**config.mk**
```make
export PLATFORM = ihp-sg13g2
export DESIGN_NAME = avalon_regif
export DESIGN_NICKNAME = d
export VERILOG_FILES = /design/src/rtl/avalon_regif.sv
export SDC_FILE = /design/constraint.sdc
export NUM_CORES = 1
export LEC_CHECK = 0
export ABC_AREA = 1
export ABC_CLOCK_PERIOD_IN_PS = 3100
export BUFFER_PORTS_ARGS = -buffer_cell sg13g2_buf_4
export CORE_AREA = 22 22 158 161
export CTS_BUF_LIST = sg13g2_buf_4 sg13g2_buf_8 sg13g2_buf_16
export CTS_CLUSTER_DIAMETER = 30
export CTS_CLUSTER_SIZE = 6
export DETAILED_ROUTE_END_ITERATION = 6
export DIE_AREA = 0 0 180 183
export PLACE_DENSITY = 0.88
export SLEW_MARGIN = 25
export SYNTH_ARGS = -nofsm -noshare
export SYNTH_HDL_FRONTEND = slang
export SYNTH_SLANG_ARGS = --single-unit
```
**constraint.sdc**
```tcl
create_clock -name clock -period 3.1 [get_ports clock]
set_input_delay 0.155 -clock clock [delete_from_list [all_inputs] [get_ports clock]]
set_output_delay 0.155 -clock clock [all_outputs]
set_load 0.005 [all_outputs]
```
**src/rtl/avalon_regif.sv**
```systemverilog
// avalon_regif: Avalon-MM style slave front end for a flat register file.
//
// A write is captured in IDLE and presented to the register file for one
// cycle (WRITE) as regbus/regbe plus a one-hot activ strobe. A read is
// captured in IDLE, waits RD_LAT-1 cycles in READ, and returns data in DONE
// with readdatavalid. The read data is taken from regr during DONE. Bad
// addresses and simultaneous read/write strobes set the sticky err flag.
//
// Ports:
//   clock, reset        clock and asynchronous active-low reset
//   address, cs,        CPU request: word address, chip select,
//   read_n, write_n     active-low read/write strobes
//   writedata,          write data and byte lanes
//   byteenable
//   err_clr             clears err (a simultaneous set event wins)
//   regr                packed register read-back, word k at k*DATA_W
//   readdata,           read data (zero unless readdatavalid)
//   readdatavalid
//   waitrequest         high whenever the block is not in IDLE
//   regbus, regbe       captured write data / byte enables (held)
//   activ               one-hot write strobes, high only in WRITE
//   err                 sticky error flag
module avalon_regif #(
  parameter int unsigned DATA_W    = 16,
  parameter int unsigned ADDR_W    = 5,
  parameter int unsigned NUM_REGS  = 21,
  parameter int unsigned RD_LAT    = 1,
  parameter int unsigned ID_ADDR   = 31,
  parameter logic [15:0] SYSTEM_ID = 16'hCA05
) (
  input  logic                       clock,
  input  logic                       reset,
  input  logic [ADDR_W-1:0]          address,
  input  logic                       cs,
  input  logic                       read_n,
  input  logic                       write_n,
  input  logic [DATA_W-1:0]          writedata,
  input  logic [DATA_W/8-1:0]        byteenable,
  input  logic                       err_clr,
  input  logic [NUM_REGS*DATA_W-1:0] regr,
  output logic [DATA_W-1:0]          readdata,
  output logic                       readdatavalid,
  output logic                       waitrequest,
  output logic [DATA_W-1:0]          regbus,
  output logic [DATA_W/8-1:0]        regbe,
  output logic [NUM_REGS-1:0]        activ,
  output logic                       err
);

  localparam logic [1:0] IDLE  = 2'd0;
  localparam logic [1:0] WRITE = 2'd1;
  localparam logic [1:0] READ  = 2'd2;
  localparam logic [1:0] DONE  = 2'd3;

  logic [1:0]        state;
  logic [1:0]        state_nxt;
  logic [ADDR_W-1:0] addr_q;
  logic [1:0]        cnt;
  logic [31:0]       addr_ext;
  logic              addr_ok;
  logic              rd_req;
  logic              wr_req;
  logic              err_set;
  logic [DATA_W-1:0] rd_sel;

  assign rd_req   = cs & ~read_n;
  assign wr_req   = cs & ~write_n;
  assign addr_ext = 32'(addr_q);
  assign addr_ok  = addr_ext < NUM_REGS;

  always_comb begin
    state_nxt = state;
    case (state)
      IDLE: begin
        if (wr_req && !rd_req)
          state_nxt = WRITE;
        else if (rd_req && !wr_req)
          state_nxt = (RD_LAT == 1) ? DONE : READ;
      end
      WRITE: state_nxt = IDLE;
      READ:  if (cnt == 2'(RD_LAT - 2)) state_nxt = DONE;
      DONE:  state_nxt = IDLE;
      default: state_nxt = IDLE;
    endcase
  end

  assign err_set = (state == IDLE  && rd_req && wr_req) ||
                   (state == WRITE && !addr_ok) ||
                   (state == DONE  && !addr_ok && addr_ext != ID_ADDR);

  // regbus/regbe are loaded on the accept edge so they are valid for the
  // whole WRITE cycle and simply hold afterwards.
  always_ff @(posedge clock or negedge reset) begin
    if (!reset) begin
      state  <= IDLE;
      addr_q <= '0;
      cnt    <= '0;
      regbus <= '0;
      regbe  <= '0;
      err    <= 1'b0;
    end else begin
      state <= state_nxt;
      case (state)
        IDLE: begin
          if (wr_req && !rd_req) begin
            addr_q <= address;
            regbus <= writedata;
            regbe  <= byteenable;
          end else if (rd_req && !wr_req) begin
            addr_q <= address;
            cnt    <= '0;
          end
        end
        READ:    cnt <= cnt + 2'd1;
        default: ;
      endcase
      if (err_set)
        err <= 1'b1;
      else if (err_clr)
        err <= 1'b0;
    end
  end

  always_comb begin
    rd_sel = '0;
    for (int unsigned k = 0; k < NUM_REGS; k++)
      if (addr_ext == k) rd_sel = regr[k*DATA_W +: DATA_W];
    if (addr_ext == ID_ADDR) rd_sel = DATA_W'(SYSTEM_ID);
  end

  always_comb begin
    activ = '0;
    for (int unsigned k = 0; k < NUM_REGS; k++)
      activ[k] = (state == WRITE) && (addr_ext == k);
  end

  assign readdatavalid = (state == DONE);
  assign readdata      = (state == DONE) ? rd_sel : '0;
  assign waitrequest   = (state != IDLE);

endmodule

```
## Word-level counts from Yosys, hierarchy flattened

Cells that the tools add are included.

| word-level totals | value |
|---|---|
| register bits | 28 |
| input port bits | 365 |
| output and inout bits | 58 |
| word-level logic and storage cells | 120 |

| cells by class | value |
|---|---|
| add/sub/neg operators | 1 |
| order comparisons | 1 |
| equal/unequal tests | 30 |
| mux-type cells | 34 |
| bitwise logic cells | 4 |
| reduce and logical (&&, ||, !) cells | 44 |

Operators by type and width:

| cell | number |
|---|---|
| $mux 16 | 23 |
| $eq 5x4->1 const B | 8 |
| $logic_not 32->1 | 1 |
| $eq 5x5->1 const B | 6 |
| $logic_and 1x1->1 | 28 |
| $eq 5x3->1 const B | 4 |
| $eq 5x2->1 const B | 2 |
| $mux 2 | 5 |
| $mux 5 | 2 |
| $reduce_bool 2->1 | 4 |
| $eq 2x2->1 const B | 3 |
| $ne 2x2->1 const B | 3 |
| $pmux 2 s3 | 1 |
| $reduce_and 2->1 | 3 |
| $eq 5x1->1 const B | 1 |
| $lt 5x5->1 const B | 1 |
| $ne 5x5->1 const B | 1 |
| $pmux 2 s2 | 1 |
| $logic_not 1->1 | 3 |
| $ne 3x3->1 const B | 1 |
| $reduce_and 3->1 | 1 |
| $add 2x1->2 const B | 1 |
| $and 1x1->1 | 2 |
| $eq 2x1->1 const B | 1 |
| 5 further kinds | 8 |

## Logic depth before layout (Yosys ltp)

Gate-level depths: netlist of the first run.

| logic depth | value |
|---|---|
| word-level depth | 24 |
| depth in mapped cells | 13 |

## Least setup slack after synthesis of the first run

Ideal clock, no wire load.

| timing | value |
|---|---|
| path kind | reg2out |
| start | register addr_q[2] |
| end | output port readdata[12] |
| arrival time | 0.956 ns |
| setup slack | 1.989 ns |
| cell stages (with the launch flop) | 12 |
| path buffers | 3 |
| path through | dfrbpq_1 -> buf_8 -> nor2_2 -> buf_8 -> nand2_2 -> nor2_2 -> buf_8 -> nand2_2 -> nor2b_1 -> nand2_2 -> nor2_2 -> a21oi_2 |

| between the ends | value |
|---|---|
| word-level cells in the longest chain between the ends | 24 |
| elaborated cells between the ends (all ways) | 45 |
| classes of those cells | eq/ne: 21; mux: 23; reduce/logical: 1 |

RTL lines:

| element | RTL line | RTL |
|---|---|---|
| start, declared | 57 | `logic [ADDR_W-1:0] addr_q;` |
| start signal, assigned | 106 | `addr_q <= address;` |
| start signal, assigned | 110 | `addr_q <= address;` |
| $logic_not 32->1 | 127 | `if (addr_ext == k) rd_sel = regr[k*DATA_W +: DATA_W];` |
| $mux 16 (21 in a row) | 127 |  |
| $mux 16 * | 128 | `if (addr_ext == ID_ADDR) rd_sel = DATA_W'(SYSTEM_ID);` |
| $mux 16 * | 138 | `assign readdata = (state == DONE) ? rd_sel : '0;` |
| end, declared | 41 | `output logic [DATA_W-1:0] readdata,` |

Mark *: on every way between the ends. The rest lies on a longest branch, timed or not.

## Worst setup path in the final report of the first run

| timing | value |
|---|---|
| start | register addr_q[4] |
| end | output port readdata[11] |

Same word-level chain as after synthesis.

==> results of run 1 <==
worst min-delay path by stage:
stage / to / cells after the start / from
CTS: addr_q[3] / 3 / address[3]
floorplan: addr_q[0] / 0 / reset
global route: addr_q[3] / 3 / address[3]
global placement: cnt[0] / 1 / cnt[0]
detailed placement: cnt[0] / 1 / cnt[0]
finish: addr_q[3] / 3 / address[3]
Yosys cell counts (all sizes together):
library cell	count	area share [%]
nor2	123	11
and3	1	0.15
nand2	261	23
o21ai	3	0.32
dfrbpq	28	16
nand2b	1	0.11
inv	24	1.8
nor3	16	1.9
and2	2	0.21
a22oi	4	0.51
nor2b	105	11
mux2	18	3.8
a21oi	76	8.6
a21o	1	0.15
buf	47	7.5
or2	1	0.11
nand3	123	13
kinds of logic (layout without fill, tap and decap cells):
group | count (synthesis) | count (layout)
simple gates | 633 | 633
compound gates | 84 | 84
buf+inv | 71 | 503
flops | 28 | 28
mux | 18 | 18
worst max-delay path: cells and delay by family, from the launching register on:
kind	cells	cell delay [ns]
buffers and inverters	4	0.75
AO/OA/AOI/OAI	1	0.07
AND/OR/NAND/NOR	6	0.85
flip-flops	1	0.22
layout by cell type, fill, tap and decap left out, types with 2 or more instances in the layout:
master,count
nand2_2,22
nor2_1,101
nor2_2,22
a21oi_1,68
o21ai_1,3
inv_1,16
buf_1,51
nor3_1,14
a22oi_1,4
dfrbpq_1,28
inv_2,5
nor2b_1,104
buf_4,427
mux2_1,18
nor3_2,2
and2_1,2
a21oi_2,8
nand3_1,123
inv_4,3
nand2_1,239
layer usage:
metal	GRT usage (%)	wire [um]	part of all wire (%)
Metal5	0.1366	247	0.52
Metal4	0.9659	3277	6.9
Metal3	32.05	23100	49
Metal2	43.16	20580	44
power by group through the flow:
stage          sequential (mW)  clock (mW)  combinational, mW
6_report                 0.822       0.127               1.70
5_1_grt                  0.837       0.140               1.82
4_1_cts                  0.823       0.129               1.66
3_5_place_dp             0.829           0               1.66
3_3_place_gp             0.822           0               1.64
2_1_floorplan            0.783           0               1.01
stage by stage:
step | instances | total power [mW] | hold WS [ns] | area [sq um] | utilization (%)
2_1_floorplan | 834 | 1.790 | 0.2520 | 8535 | -
3_3_place_gp | 1261 | 2.459 | 0.2990 | 14400 | 77.92
3_5_place_dp | 1261 | 2.488 | 0.3018 | 14400 | 77.92
4_1_cts | 1266 | 2.613 | 0.1380 | 14480 | 78.31
5_1_grt | 1266 | 2.799 | 0.1327 | 14480 | 78.31
6_report | 1266 | 2.648 | 0.1362 | 14480 | 78.31
area by class of cell:
| type | instances | area (sq um) |
|---|---|---|
| fillers | 914 | 4010 |
| multi-input cells | 735 | 6370 |
| inverters | 24 | 156.0 |
| repair buffers | 474 | 6505 |
| flip-flops and latches | 28 | 1372 |
| clock buffers | 5 | 72.58 |
state kept, by name, indices dropped and copies added, names as in the netlist:
name / count
regbus: 16
state: 2
regbe: 2
cnt: 2
err: 1
addr_q: 5
==> summary.txt, run 1 <==
Run status
  – Outcome: complete, no violations

Detailed routing
  – Drt first-iter violations: 671
  – Vias per cell: 5.998
  – DRC viols: 0
  – Routed WL: 47200 um
  – Antenna Nets Post-Route: 0
  – Routed vias: 7593
  – WL/cell: 37.28 um
  – First-pass iteration count of the detailed router: 4

STA
  – Post-layout min period: 2.246 ns
  – Skew final: 0.003062 ns
  – Period utilization: 72.45%
  – Hold Vio Cnt, Final: 0
  – Fmax: 445.2 MHz
  – Worst Slack Setup Final: 0.8539 ns
  – Max-fanout violation count: 0
  – Max_slew headroom: 77.31%
  – Total Negative Setup Slacks: 0 ns
  – Final-report setup violation count: 0
  – Worst slew pin tran: 0.5689 ns
  – RSZ-0062 raised after global routing: no
  – Final Max Slew Viols: 0

Run
  – Max-Cap Viols: 0

Synth
  – FF+latch count, synth: 28
  – Mux contribution to synthesized area: 3.827%
  – Post-synthesis compound-gate area fraction: 9.565%
  – Synth Instances: 834
  – Simple-gate share of the synthesized area: 61.25%
  – Syn Area/Cell: 10.23 sq um
  – Synth Net Count: 1199
  – Main combinational cell family by area after synthesis: simple AND/OR/NAND/NOR gates
  – Sequential element share of the synthesized area: 16.07%
  – Mapped Area: 8535 sq um
  – Post-synthesis xor/xnor area fraction: 0%
  – Ys Warns: 1
  – Post-synthesis cell type count: 28

Worst setup path
  – Crit path to: readdata[11]
  – Reg2reg path depth: 6
  – Reg2reg start: state[0]
  – Reg2reg end: regbus[15]
  – Worst path max stage delay: 0.49 ns
  – Required time worst endpoint: 2.94 ns
  – Most used cell, CP: buf_1
  – Critical Path AT: 2.09 ns
  – Setup CP Type: flop to output port
  – Crit Path Max Fanout: 8
  – Critical path, cell by cell: buf_1 -> nor3_1 -> buf_1 -> buf_1 -> nand3_1 -> nand2_1 -> nor2b_1 -> nand2_1 -> nor2_1 -> a21oi_2 -> buf_4
  – Critical Path Start: addr_q[4]
  – Slowest CP cell: nor3_1
  – CP Capture Type: output port
  – Worst setup SP type: flop
  – R2r setup slk: 1.50 ns

Global routing
  – Number of global-route vias before repair: 6956
  – First-pass GRT wire length: 64620 um
  – Total grt overflow: 0
  – Initial antenna violation count: 0
  – Largest net degree at the start of global routing: 9
  – GRT Total Usage: 18.73%

Finish
  – Layout net count: 1633
  – Layout area overhead: 69.60%
  – Share of cells above drive strength 1: 38.78%
  – Antenna cells: 0

Pwr
  – Psw: 1.132 mW
  – Static leakage: 382.4 nW
  – Max VDD drop: 4.434 mV
  – Pint: 1.515 mW
  – PD cells: 182.9 nW/um^2
  – Share of total power in sequential cells: 31.0%
  – Comb power frac: 64.1%
  – Switching fraction of total power: 42.75%
  – Clock power share: 4.8%

Placement
  – Pre-CTS worst setup slack: 1.141 ns
  – Final HPWL DP: 42960 um
  – Global placer's final weighted congestion: 0.7708
  – I/O Buffers: 422

Floorplanning
  – IO Pins: 423
  – Starting Density: 46.17%
  – DIE AREA: 32940 sq um
  – Die H: 183 um
  – Tap Cells: 0
  – Die width: 180 um
  – Rows: 36
  – Core area: 18490 sq um

Clock tree
  – Number of H-tree levels: 2
  – Clock transition at the registers of the reported paths: 0.04 ns
  – Clk root buf: buf_4
  – CTS tree: built
  – # resized after CTS: 0
  – Hold Buf Count CTS: 0
  – Clock Tree Buf Depth: 2
  – CTS Buf Count: 5
  – Setup Fix Bufs, Post-CTS: 0
  – Clock Latency Late Sink: 0.19 ns
  – Clock sinks: 28

Worst hold path
  – Worst hold-check path type: input pin to flop
(Power assumes the default switching activity.)
==> inputs of run 2 (changes only) <==
--- a/config.mk
+++ b/config.mk
@@ -6,15 +6,15 @@
 export NUM_CORES = 1
 export LEC_CHECK = 0
 export ABC_AREA = 1
-export ABC_CLOCK_PERIOD_IN_PS = 3100
+export ABC_CLOCK_PERIOD_IN_PS = 2300
 export BUFFER_PORTS_ARGS = -buffer_cell sg13g2_buf_4
-export CORE_AREA = 22 22 158 161
+export CORE_AREA = 22 22 163 166
 export CTS_BUF_LIST = sg13g2_buf_4 sg13g2_buf_8 sg13g2_buf_16
 export CTS_CLUSTER_DIAMETER = 30
 export CTS_CLUSTER_SIZE = 6
 export DETAILED_ROUTE_END_ITERATION = 6
-export DIE_AREA = 0 0 180 183
-export PLACE_DENSITY = 0.88
+export DIE_AREA = 0 0 185 188
+export PLACE_DENSITY = 0.83
 export SLEW_MARGIN = 25
 export SYNTH_ARGS = -nofsm -noshare
 export SYNTH_HDL_FRONTEND = slang
==> constraint.sdc (replaced) <==
create_clock -name clock -period 2.3 [get_ports clock]
set_input_delay 0.115 -clock clock [delete_from_list [all_inputs] [get_ports clock]]
set_output_delay 0.115 -clock clock [all_outputs]
set_load 0.005 [all_outputs]
==> run 2 against run 1 <==
  * Clock power rose by 110%
  * First-iteration DRC count rose by 5.2%
  * Critical path depth did not move
  * Highest routed layer unchanged
  * Clock-buffer cell count did not move
  * Wire length rose by 0.10%
  * Critical path type unchanged
  * Via count fell by 0.84%
  * Die area rose by 5.6%
  * Final area rose by 0.78%
  * Flip-flop and latch count did not move
==> summary.txt, run 2 (synthesis results as in run 1) <==
Worst setup path
  – Worst setup SP type: flop
  – Setup CP Type: flop to output port
  – Critical Path AT: 1.87 ns
  – Worst path max stage delay: 0.35 ns
  – Critical path, cell by cell: nand2_1 -> nor2b_1 -> buf_2 -> buf_1 -> nand3_1 -> nand2_1 -> nor2_1 -> nand2_1 -> nor2_1 -> a21oi_1 -> buf_4
  – Reg2reg start: state[0]
  – Crit Path Max Fanout: 8
  – CP Capture Type: output port
  – Reg2reg path depth: 5
  – Required time worst endpoint: 2.18 ns
  – R2r setup slk: 0.90 ns
  – Most used cell, CP: nand2_1
  – Reg2reg end: regbe[0]
  – Slowest CP cell: nor2b_1

Run
  – Max-Cap Viols: 0

Floorplanning
  – Starting Density: 43.39%
  – Core area: 19670 sq um
  – Die width: 185 um
  – IO Pins: 423
  – Rows: 37
  – Tap Cells: 0
  – Die H: 188 um
  – DIE AREA: 34780 sq um

Global routing
  – Number of global-route vias before repair: 7016
  – Largest net degree at the start of global routing: 9
  – Total grt overflow: 0
  – Initial antenna violation count: 0
  – First-pass GRT wire length: 63410 um
  – GRT Total Usage: 17.36%

Pwr
  – Power consumption: 3.688 mW
  – Static leakage: 438.9 nW
  – PD cells: 252.8 nW/um^2
  – Max VDD drop: 8.836 mV

Detailed routing
  – Metal3 wire length: 22870 um
  – WL Metal4: 2263 um
  – Vias per cell: 5.910
  – Metal2 wire length: 21750 um
  – Antenna Nets Post-Route: 0
  – Drt first-iter violations: 706
  – Routed WL: 47250 um
  – WL/cell: 37.09 um
  – Routed vias: 7529
  – First-pass iteration count of the detailed router: 5
  – DRC viols: 0
  – Top Metal Used: Metal5

Worst hold path
  – Worst Hold End: addr_q[1]
  – Hold depth: 3
  – Min-delay src: address[1]
  – Worst hold-check path type: input pin to flop

Finish
  – Max reg flops: 16
  – Most common cell after layout, fill and taps aside: buf_4
  – Layout area overhead: 70.92%
  – Register Area: 1372 sq um
  – Filler cell count: 1058
  – Share of cells above drive strength 1: 38.93%
  – Multi-input combinational cell area: 6370 sq um
  – Layout net count: 1641
  – Antenna cells: 0
  – Most frequent cells in the layout: buf_4 (422), nand2_1 (239), nand3_1 (123)
  – Regs by FF count: regbus (16), addr_q (5)
  – Most flop-heavy register: regbus

STA
  – Max-fanout violation count: 0
  – Total Negative Setup Slacks: 0 ns
  – Max_slew headroom: 76.90%
  – Skew final: 0.001763 ns
  – Worst slew pin tran: 0.5792 ns
  – Hold Vio Cnt, Final: 0
  – RSZ-0062 raised after global routing: no
  – Period utilization: 86.10%
  – Final Max Slew Viols: 0
  – Fmax: 505.0 MHz
  – Final-report setup violation count: 0
  – Post-layout min period: 1.980 ns

Clock tree
  – CTS Buf Count: 5
  – # resized after CTS: 0
  – Clock sinks: 28
  – Hold Buf Count CTS: 0
  – Clock Tree Buf Depth: 2
  – Number of H-tree levels: 2
  – Clock Latency Late Sink: 0.14 ns
  – Clk root buf: buf_8
  – Setup Fix Bufs, Post-CTS: 0
  – Clock transition at the registers of the reported paths: 0.03 ns
  – CTS tree: built

Placement
  – Global placer's final weighted congestion: 0.7131
  – I/O Buffers: 422
  – Final HPWL DP: 43140 um

Run status
  – Outcome: complete, no violations
## run 2: cell types whose count changed in the layout (fill, tap and decap cells not counted)
cell,change
buf_1,+3
buf_2,+5
buf_4,-5
buf_8,+5
## run 2: worst max path at each step
| stage | end | from | slack [ns] |
|---|---|---|---|
| after floorplan | readdata[12] | addr_q[2] | 1.23 |
| after global placement | readdata[5] | addr_q[2] | 0.53 |
| after detailed placement | readdata[5] | addr_q[2] | 0.53 |
| after CTS | readdata[5] | addr_q[2] | 0.37 |
| after global routing | readdata[3] | addr_q[2] | 0.19 |
| final | readdata[2] | addr_q[2] | 0.32 |
## run 2: power by group
group | switching, mW | total (mW) | internal (mW)
combinational | 1.31 | 2.31 | 1.00
clock | 0.103 | 0.264 | 0.160
sequential | 0.134 | 1.11 | 0.978
## run 2: per-layer routing
| layer | GRT usage, % | vias to the layer above |
|---|---|---|
| Metal4 | 0.3302 | 22 |
| Metal1 | - | 3595 |
| Metal5 | 0.2440 | - |
| Metal2 | 40.58 | 3528 |
| Metal3 | 29.36 | 384 |
## run 2: area by class of cell
type,count,share of cell area [%]
Multi-Input combinational cell,735,43.67
Sequential cell,28,9.403
Timing Repair Buffer,482,45.05
Clock buffer,5,0.8085
Inverter,24,1.070
## run 2: worst max-delay path, delay by kind of cell, from the launching register on
kind            cells  cell delay [ns]
simple gates        7             0.84
buf+inv             3             0.52
flops               1             0.28
compound gates      1             0.09
## run 2: metrics by stage
stage          util [%]  setup WS, ns  instance area (sq um)  std cells  hold WS [ns]
2_1_floorplan         -         1.229                   8535        834        0.2120
6_report          74.16        0.3196                  14590       1274        0.1511
3_5_place_dp      73.56        0.5332                  14470       1269        0.2994
4_1_cts           74.16        0.3660                  14590       1274        0.1481
3_3_place_gp      73.56        0.5288                  14470       1269        0.2949
5_1_grt           74.16        0.1948                  14590       1274        0.1535
==> inputs of run 3 (changes only) <==
--- a/config.mk
+++ b/config.mk
@@ -7,14 +7,14 @@
 export LEC_CHECK = 0
 export ABC_AREA = 1
 export ABC_CLOCK_PERIOD_IN_PS = 2300
-export BUFFER_PORTS_ARGS = -buffer_cell sg13g2_buf_4
-export CORE_AREA = 22 22 163 166
+export CORE_AREA = 22 22 138 141
 export CTS_BUF_LIST = sg13g2_buf_4 sg13g2_buf_8 sg13g2_buf_16
 export CTS_CLUSTER_DIAMETER = 30
 export CTS_CLUSTER_SIZE = 6
 export DETAILED_ROUTE_END_ITERATION = 6
-export DIE_AREA = 0 0 185 188
-export PLACE_DENSITY = 0.83
+export DIE_AREA = 0 0 160 163
+export DONT_BUFFER_PORTS = 1
+export PLACE_DENSITY = 0.8
 export SLEW_MARGIN = 25
 export SYNTH_ARGS = -nofsm -noshare
 export SYNTH_HDL_FRONTEND = slang
==> run 3 against run 2 <==
  * Utilization decreased by 12 points
  * Global-route usage increased by 1.3 points
  * Critical path type unchanged
  * Critical endpoint is now readdata[8]
  * Non-clock buffer count decreased by 428
  * Register-to-register slack got worse by 0.13 ns
==> summary.txt, run 3 (synthesis results as in run 1) <==
Clock tree
  – Clock Latency Late Sink: 0.19 ns
  – Clock sinks: 28
  – Hold Buf Count CTS: 0
  – # resized after CTS: 0
  – Clock transition at the registers of the reported paths: 0.05 ns
  – Clk root buf: buf_4
  – CTS tree: built
  – Setup Fix Bufs, Post-CTS: 0
  – Clock Tree Buf Depth: 2
  – CTS Buf Count: 5
  – Number of H-tree levels: 2

Floorplanning
  – Tap Cells: 0
  – DIE AREA: 26080 sq um
  – Starting Density: 62.96%
  – Die width: 160 um
  – Die H: 163 um
  – IO Pins: 423
  – Rows: 31
  – Core area: 13560 sq um

Placement
  – Final HPWL DP: 33440 um
  – I/O Buffers: 0
  – Global placer's final weighted congestion: 0.6974
  – Pre-CTS worst setup slack: 0.5444 ns
  – Dpl cell area: 8290 sq um

Worst hold path
  – Worst hold-check path type: input pin to asynchronous set/reset pin

Worst setup path
  – Reg2reg end: regbus[8]
  – Slowest CP cell: buf_1
  – Critical path, cell by cell: buf_1 -> nor2_2 -> buf_1 -> inv_1 -> nor2_1 -> buf_1 -> nand2_1 -> and2_1 -> nand2_1 -> nor2_1 -> a21oi_1
  – Required time worst endpoint: 2.18 ns
  – R2r setup slk: 0.77 ns
  – Worst path depth: 11
  – Worst setup SP type: flop
  – Worst path max stage delay: 0.27 ns
  – Most used cell, CP: buf_1
  – Critical Path AT: 1.93 ns
  – Reg2reg start: state[0]
  – Crit Path Max Fanout: 8
  – Reg2reg path depth: 6
  – Setup CP Type: flop to output port
  – Crit path max-delay family: buffers and inverters
  – CP Capture Type: output port
  – Buf/Inv on CP: 4

Pwr
  – Max VDD drop: 6.742 mV
  – PD cells: 355.9 nW/um^2
  – Static leakage: 345.5 nW
  – Power consumption: 2.976 mW

Global routing
  – Largest net degree at the start of global routing: 29
  – Initial antenna violation count: 0
  – GRT Total Usage: 18.68%
  – First-pass GRT wire length: 51080 um
  – Total grt overflow: 0
  – Number of global-route vias before repair: 5710

Detailed routing
  – Metal2 wire length: 17020 um
  – Drt first-iter violations: 546
  – Routed WL: 37430 um
  – Antenna Nets Post-Route: 0
  – WL Metal4: 3755 um
  – Metal3 wire length: 16540 um
  – Vias per cell: 7.304
  – Routed vias: 6179
  – First-pass iteration count of the detailed router: 4
  – DRC viols: 0
  – WL/cell: 44.24 um

STA
  – Post-layout min period: 2.044 ns
  – Skew final: 0.002604 ns
  – Worst Slack Setup Final: 0.2561 ns
  – Max_slew headroom: 80.17%
  – Max-fanout violation count: 0
  – Final Max Slew Viols: 0
  – Total Negative Setup Slacks: 0 ns
  – Worst Hold Margin: 0.01482 ns
  – Hold Vio Cnt, Final: 0
  – Period utilization: 88.87%
  – RSZ-0062 raised after global routing: no
  – Worst slew pin tran: 0.4972 ns
  – Fmax: 489.3 MHz
  – Final-report setup violation count: 0

Finish
  – Max reg flops: 16
  – Most frequent cells in the layout: nand2_1 (239), nand3_1 (123), nor2b_1 (104)
  – Most common cell after layout, fill and taps aside: nand2_1
  – Antenna cells: 0
  – Filler cell count: 850
  – Share of cells above drive strength 1: 8.038%
  – Most flop-heavy register: regbus
  – Layout net count: 1213
  – Design area: 8363 sq um
  – Layout area overhead: -2.020%
  – Regs by FF count: regbus (16), addr_q (5)

Run
  – Max-Cap Viols: 0

Run status
  – Outcome: complete, no violations
## run 3: changes by cell type in the layout (fill, tap and decap cells not counted), sizes merged
cell,previous run,this run
buf,487,59
## run 3: final cells by class
cell class                      instances  area [sq um]  share of cell area [%]
Inverter                               24         156.0                   1.866
Sequential cell                        28          1372                   16.40
Clock buffer                            5         72.58                  0.8679
Timing Repair Buffer                   54         391.9                   4.686
Multi-Input combinational cell        735          6370                   76.18
## run 3: worst reg2reg max path, stage by stage, from the launching register on
cell	delay, ns
dfrbpq_1	0.23
nor2_1	0.14
inv_1	0.11
nor2_1	0.20
buf_1	0.24
buf_1	0.27
mux2_1	0.22
## run 3: how the worst max path moves through the flow
stage	startpoint	endpoint	slack [ns]
finish	addr_q[3]	readdata[8]	0.26
global route	addr_q[3]	readdata[1]	0.14
CTS	addr_q[3]	readdata[8]	0.32
detailed placement	addr_q[3]	readdata[8]	0.54
global placement	addr_q[3]	readdata[8]	0.64
floorplan	addr_q[2]	readdata[12]	1.23
## run 3: layer usage
layer / GRT usage (%) / vias up / part of all wire [%]
Metal1: - / 2736 / -
Metal2: 46.88 / 2893 / 45
Metal3: 28.39 / 537 / 44
Metal4: 2.153 / 13 / 10
Metal5: 0 / - / 0.29
## run 3: through the flow
stage / std cells / utilization (%)
finish: 846 / 61.69
global route: 846 / 61.69
CTS: 846 / 61.69
detailed placement: 841 / 61.16
global placement: 841 / 61.16
floorplan: 834 / -
## run 3: power by group
part           switching, mW  internal [mW]
Combinational           1.14          0.503
Clock                  0.101         0.0806
Sequential             0.172          0.976
Total                   1.42           1.56
